File: config.mk
export PLATFORM = ihp-sg13g2
export DESIGN_NAME = demux8_buf_flat
export DESIGN_NICKNAME = d
export VERILOG_FILES = /design/src/rtl/demux8_pkg.sv /design/src/rtl/demux8_buf_if.sv /design/src/rtl/demux8_slot.sv /design/src/rtl/demux8_buf.sv /design/src/flat_wrapper.sv
export SDC_FILE = /design/constraint.sdc
export NUM_CORES = 1
export LEC_CHECK = 0
export ABC_AREA = 1
export BUFFER_PORTS_ARGS = -buffer_cell sg13g2_buf_2
export CORE_MARGIN = 20
export CORE_UTILIZATION = 40
export DETAILED_ROUTE_END_ITERATION = 10
export GPL_TIMING_DRIVEN = 0
export PLACE_DENSITY = 0.6
export SLEW_MARGIN = 10
export SYNTH_ARGS = -nofsm -noshare
export SYNTH_HDL_FRONTEND = slang
export SYNTH_SLANG_ARGS = --single-unit
File: constraint.sdc
create_clock -name clk -period 2.1 [get_ports clk]
set_clock_uncertainty 0.15 [all_clocks]
set_input_delay 0.42 -clock clk [delete_from_list [all_inputs] [get_ports clk]]
set_output_delay 0.42 -clock clk [all_outputs]
set_load 0.02 [all_outputs]
File: src/rtl/demux8_pkg.sv
// Shared constants and slot-state type for the 1-to-8 buffered demux.
package demux8_pkg;

  localparam int unsigned NUM_CH = 8;
  localparam int unsigned SEL_W  = 3;

  typedef enum logic [0:0] {
    SLOT_EMPTY = 1'b0,
    SLOT_FULL  = 1'b1
  } slot_state_e;

endpackage

File: src/rtl/demux8_buf_if.sv
// Producer/consumer bundle of demux8_buf; out_cnt exists only when DEMUX8_CNT_EN is defined.
interface demux8_buf_if #(
  parameter int unsigned DATA_W = 32,
  parameter int unsigned CNT_W  = 8
);
  import demux8_pkg::*;

  logic                     in_vld;
  logic [SEL_W-1:0]         in_sel;
  logic [DATA_W-1:0]        in_data;
  logic                     in_rdy;
  logic [NUM_CH-1:0]        out_vld;
  logic [NUM_CH*DATA_W-1:0] out_data;
  logic [NUM_CH-1:0]        out_rdy;
`ifdef DEMUX8_CNT_EN
  logic [NUM_CH*CNT_W-1:0]  out_cnt;
`endif

  // Drives the producer inputs and consumer ready lines.
  modport master (
    output in_vld, in_sel, in_data, out_rdy,
`ifdef DEMUX8_CNT_EN
    input  out_cnt,
`endif
    input  in_rdy, out_vld, out_data
  );

  modport slave (
    input  in_vld, in_sel, in_data, out_rdy,
`ifdef DEMUX8_CNT_EN
    output out_cnt,
`endif
    output in_rdy, out_vld, out_data
  );

endinterface

File: src/rtl/demux8_slot.sv
// One demux channel: single-entry holding register with fill/drain FSM.
// Optional delivery counter enabled by DEMUX8_CNT_EN.
module demux8_slot
  import demux8_pkg::*;
#(
  parameter int unsigned DATA_W = 32,
  parameter int unsigned CNT_W  = 8
) (
  input  logic              clk,
  input  logic              rst_n,
  input  logic              fill_i,
  input  logic [DATA_W-1:0] data_i,
  input  logic              rdy_i,
`ifdef DEMUX8_CNT_EN
  output logic [CNT_W-1:0]  cnt_o,
`endif
  output logic              vld_o,
  output logic [DATA_W-1:0] data_o
);

  slot_state_e       state_q, state_d;
  logic [DATA_W-1:0] data_q, data_d;
  logic              drain;

  assign drain = (state_q == SLOT_FULL) && rdy_i;

  always_comb begin
    state_d = state_q;
    data_d  = data_q;
    // A fill on the same edge as a drain wins, keeping the slot full with new data.
    if (fill_i) begin
      state_d = SLOT_FULL;
      data_d  = data_i;
    end else if (drain) begin
      state_d = SLOT_EMPTY;
    end
  end

  always_ff @(posedge clk or negedge rst_n) begin
    if (!rst_n) begin
      state_q <= SLOT_EMPTY;
      data_q  <= '0;
    end else begin
      state_q <= state_d;
      data_q  <= data_d;
    end
  end

  assign vld_o  = (state_q == SLOT_FULL);
  assign data_o = data_q;

`ifdef DEMUX8_CNT_EN
  logic [CNT_W-1:0] cnt_q, cnt_d;

  always_comb begin
    cnt_d = cnt_q;
    if (drain) begin
      cnt_d = cnt_q + 1'b1;
    end
  end

  always_ff @(posedge clk or negedge rst_n) begin
    if (!rst_n) begin
      cnt_q <= '0;
    end else begin
      cnt_q <= cnt_d;
    end
  end

  assign cnt_o = cnt_q;
`endif

endmodule

File: src/rtl/demux8_buf.sv
// 1-to-8 buffered routing demux: steers one write stream to 8 stallable channels.
// Per-channel delivery counters are built only when DEMUX8_CNT_EN is defined.
module demux8_buf
  import demux8_pkg::*;
#(
  parameter int unsigned DATA_W = 32,
  parameter int unsigned CNT_W  = 8
) (
  input  logic         clk,
  input  logic         rst_n,
  demux8_buf_if.slave  bus
);

  logic [NUM_CH-1:0]        vld;
  logic [NUM_CH*DATA_W-1:0] data;
  logic [NUM_CH-1:0]        fill_en;
  logic [SEL_W-1:0]         sel_eff;
  logic                     in_rdy;

  // Mask the select while idle so an undriven in_sel cannot leak X into in_rdy.
  assign sel_eff = bus.in_vld ? bus.in_sel : '0;
  assign in_rdy  = !vld[sel_eff] || bus.out_rdy[sel_eff];

  always_comb begin
    fill_en = '0;
    if (bus.in_vld && in_rdy) begin
      fill_en[sel_eff] = 1'b1;
    end
  end

`ifdef DEMUX8_CNT_EN
  logic [NUM_CH*CNT_W-1:0] cnt;
  assign bus.out_cnt = cnt;
`endif

  for (genvar k = 0; k < NUM_CH; k++) begin : g_slot
    demux8_slot #(
      .DATA_W (DATA_W),
      .CNT_W  (CNT_W)
    ) u_slot (
      .clk    (clk),
      .rst_n  (rst_n),
      .fill_i (fill_en[k]),
      .data_i (bus.in_data),
      .rdy_i  (bus.out_rdy[k]),
`ifdef DEMUX8_CNT_EN
      .cnt_o  (cnt[k*CNT_W +: CNT_W]),
`endif
      .vld_o  (vld[k]),
      .data_o (data[k*DATA_W +: DATA_W])
    );
  end

  assign bus.in_rdy   = in_rdy;
  assign bus.out_vld  = vld;
  assign bus.out_data = data;

endmodule
File: src/flat_wrapper.sv
// flat-port wrapper written by rule: the top's interface ports become plain ports
module demux8_buf_flat import demux8_pkg::*;
#(
  parameter int unsigned DATA_W = 32,
  parameter int unsigned CNT_W  = 8
)
  (clk, rst_n, bus_in_vld, bus_in_sel, bus_in_data, bus_out_rdy, bus_in_rdy, bus_out_vld, bus_out_data);
  demux8_buf_if #(.DATA_W(DATA_W), .CNT_W(CNT_W)) bus_i ();
  input  logic clk;
  input  logic rst_n;
  input wire logic [$bits(bus_i.in_vld)-1:0] bus_in_vld;
  input wire logic [$bits(bus_i.in_sel)-1:0] bus_in_sel;
  input wire logic [$bits(bus_i.in_data)-1:0] bus_in_data;
  input wire logic [$bits(bus_i.out_rdy)-1:0] bus_out_rdy;
  output wire logic [$bits(bus_i.in_rdy)-1:0] bus_in_rdy;
  output wire logic [$bits(bus_i.out_vld)-1:0] bus_out_vld;
  output wire logic [$bits(bus_i.out_data)-1:0] bus_out_data;
  assign bus_i.in_vld = bus_in_vld;
  assign bus_i.in_sel = bus_in_sel;
  assign bus_i.in_data = bus_in_data;
  assign bus_i.out_rdy = bus_out_rdy;
  assign bus_in_rdy = bus_i.in_rdy;
  assign bus_out_vld = bus_i.out_vld;
  assign bus_out_data = bus_i.out_data;
  demux8_buf #(.DATA_W(DATA_W), .CNT_W(CNT_W)) u_core (.clk(clk), .rst_n(rst_n), .bus(bus_i));
endmodule
==> flow_summary.ini <==
[finish]
multi_input_area_um2 = 6960
fin_cells = 1750
seq_area_um2 = 12900
n_antenna_cell = 0
layout-drive-gt1-share_pct = 26.7
final_cell_area_um2 = 27900
area_delta_synth_final_pct = 26.5
fill_cells = 3122
layout.nets = 1791

[job]
cap_violations = 0

[yosys]
syn_area_per_cell_um2 = 17.4
yosys.area.top_type_share_pct = 58.6
synthMostInstantiatedCell = nand2_1
netlist_instances = 1268
synth.net_count = 1314
yosysWarnings = 1
synth_commonest_cells = 452 x nand2_1, 264 x dfrbpq_1, 224 x nand4_1
synth.area.top_cells = dfrbpq_1 59%, nand2_1 15%, nand4_1 11%
synth_area_um2 = 22100
yosysSeqAreaShare_pct = 58.6
ys_ff_latch = 264
synth_top_area_cell = dfrbpq_1
synth-main-ff-cell = dfrbpq_1
synth_cell_types = 19

[setup_path]
path_depth = 17
critPathSlowestCell = buf_1
required_ps = 2130
r2r_slack_ps = 380
cp_cell_sequence = buf_8 -> buf_16 -> nand2_2 -> buf_8 -> nor2_2 -> nand3_1 -> nand2_1 -> nor2_2 -> nand2_2 -> nand2_2 -> buf_8 -> nand2_2 -> buf_8 -> buf_2 -> buf_2 -> buf_1 -> o21ai_1
crit_type = primary input to register
path_buf_inv = 8
r2r-end = u_core.g_slot[1].u_slot.data_o[24]
critPathArrivalTime_ps = 2030
reg2regPathDepth = 12
critPathTopFamily = buffers and inverters
worstSetupEndpointType = register
crit_path_max_fanout = 8
cpPeakStageDelay_ps = 240
r2r-start = u_core.g_slot[4].u_slot.vld_o
critPathLaunchType = primary input

[clock_network]
clk_pin_slew_worst_paths_ps = 30
cts_buffer_depth = 3
clk_latency_ps = 310
cts_buffers = 42
cts.sinks = 264
clockRootBuffer = buf_8
cts_tree = done
cts_hold_buf = 0
htreeDepth = 3

[floorplanning]
initial_core_util_pct = 40.8
num_rows = 61
die_x_um = 275
dieArea_um2 = 75500
coreArea_um2 = 54000
ioPinCount = 311
tap_cells = 0
die_h_um = 275

[global_routing]
grt.metal4_usage_pct = 0.527
grt-busiest-layer = Metal2
globalRouteTotalUtil_pct = 11.7
grt_overflow = 0
use_metal3_pct = 20.2
grt_max_degree = 9
grt_pass1_wl_um = 97900
use_metal2_pct = 26.9
grt_antenna_before_repair = 0
grt_pass1_vias = 11400

[routing]
drt_first_pass_iters = 4
via_per_inst = 6.29
drtIter0Drc = 646
via_count = 11000
wirelength_um = 69100
ant_nets = 0
drcViolationCount = 0
wl_per_cell_um = 39.5

[placed_design]
place_area_um2 = 25600
place_congestion = 0.598
dp.cells = 1691
dp_hpwl_um = 54500
portBuffers = 274

[hold_path]
hold_end = u_core.g_slot[0].u_slot.vld_o
min_from = bus_out_rdy[0]
hold_class = primary input to register
whs_path_depth = 2

[status]
status = completed

[sta]
slew_headroom_pct = 79.6
final-max-slew-violation-count = 0
min_period_ps = 2000
setup_violations = 0
worst_hold_slack_ps = 109
worstMarginPinSlew_ps = 512
period_share_pct = 95.3
finalHoldViolCount = 0
drv_fanout = 0
tns_ps = 0
fmax_mhz = 500
rsz0062_at_grt = no

[power_and_ir_drop]
vdd_ir_drop_max_uv = 13300
power_density_nw_per_um2 = 589
p_leak_uw = 1.81
power_uw = 16400
==> routing by layer <==
layer   share of wire (%)  wire [um]  up-vias
Metal2                 48      33300     5323
Metal1                  -          -     5396
Metal4                3.7       2580        0
Metal5                  0          0        -
Metal3                 48      33200      286
==> cell usage in the layout, fill, tap and decap left out, drive strengths merged <==
cell / instances
dfrbpq: 264
nand2: 499
nor4: 4
nand3: 10
buf: 638
nand4: 224
nor3: 8
nor2: 11
o21ai: 40
inv: 50
nor2b: 2
==> timing repair <==
action	in CTS	in global routing
setup buffers	10	6
pin swaps	7	10
endpoints found under the setup margin	222	96
resized for setup	29	17
==> worst max path at each step <==
stage / from / end
after floorplan: bus_in_vld / bus_in_rdy
after global placement: rst_n / u_core.g_slot[3].u_slot.data_o[2]
after detailed placement: bus_in_vld / u_core.g_slot[7].u_slot.data_o[21]
after CTS: bus_in_vld / bus_in_rdy
after global routing: bus_in_vld / u_core.g_slot[1].u_slot.data_o[24]
final: bus_in_vld / u_core.g_slot[1].u_slot.data_o[24]
==> final cells by class <==
cell class	instances	area share, %
Clock buffer	49	7.26
Buffer	151	6.75
Multi-Input combinational cell	798	25.0
Inverter	50	1.00
Timing Repair Buffer	438	13.7
Sequential cell	264	46.4
==> sequential cells by signal, summed over array words and instances, names as in the netlist <==
name / count
u_core.g_slot.u_slot.data_o: 256
u_core.g_slot.u_slot.vld_o: 8
==> through the flow <==
stage / utilization, % / setup slack [ps]
after floorplan: - / 255
after global placement: 45.4 / -2060
after detailed placement: 47.4 / -938
after CTS: 51.6 / 13.1
after global routing: 51.7 / 8.64
final: 51.7 / 98.6
==> cell families (layout without fill, tap and decap cells) <==
| family | after synthesis | count (layout) | synth area share (%) |
|---|---|---|---|
| AO/OA/AOI/OAI | 40 | 40 | 1.65 |
| buffers and inverters | 206 | 688 | 9.97 |
| flip-flops | 264 | 264 | 58.6 |
| AND/OR/NAND/NOR | 758 | 758 | 29.8 |
==> power breakdown <==
group / total [uW] / switching, uW / internal (uW)
sequential: 8790 / 439 / 8350
clock: 4650 / 1580 / 3070
combinational: 3000 / 1900 / 1100
total: 16400 / 3920 / 12500
Note: power is estimated with default switching activity, not from simulation.
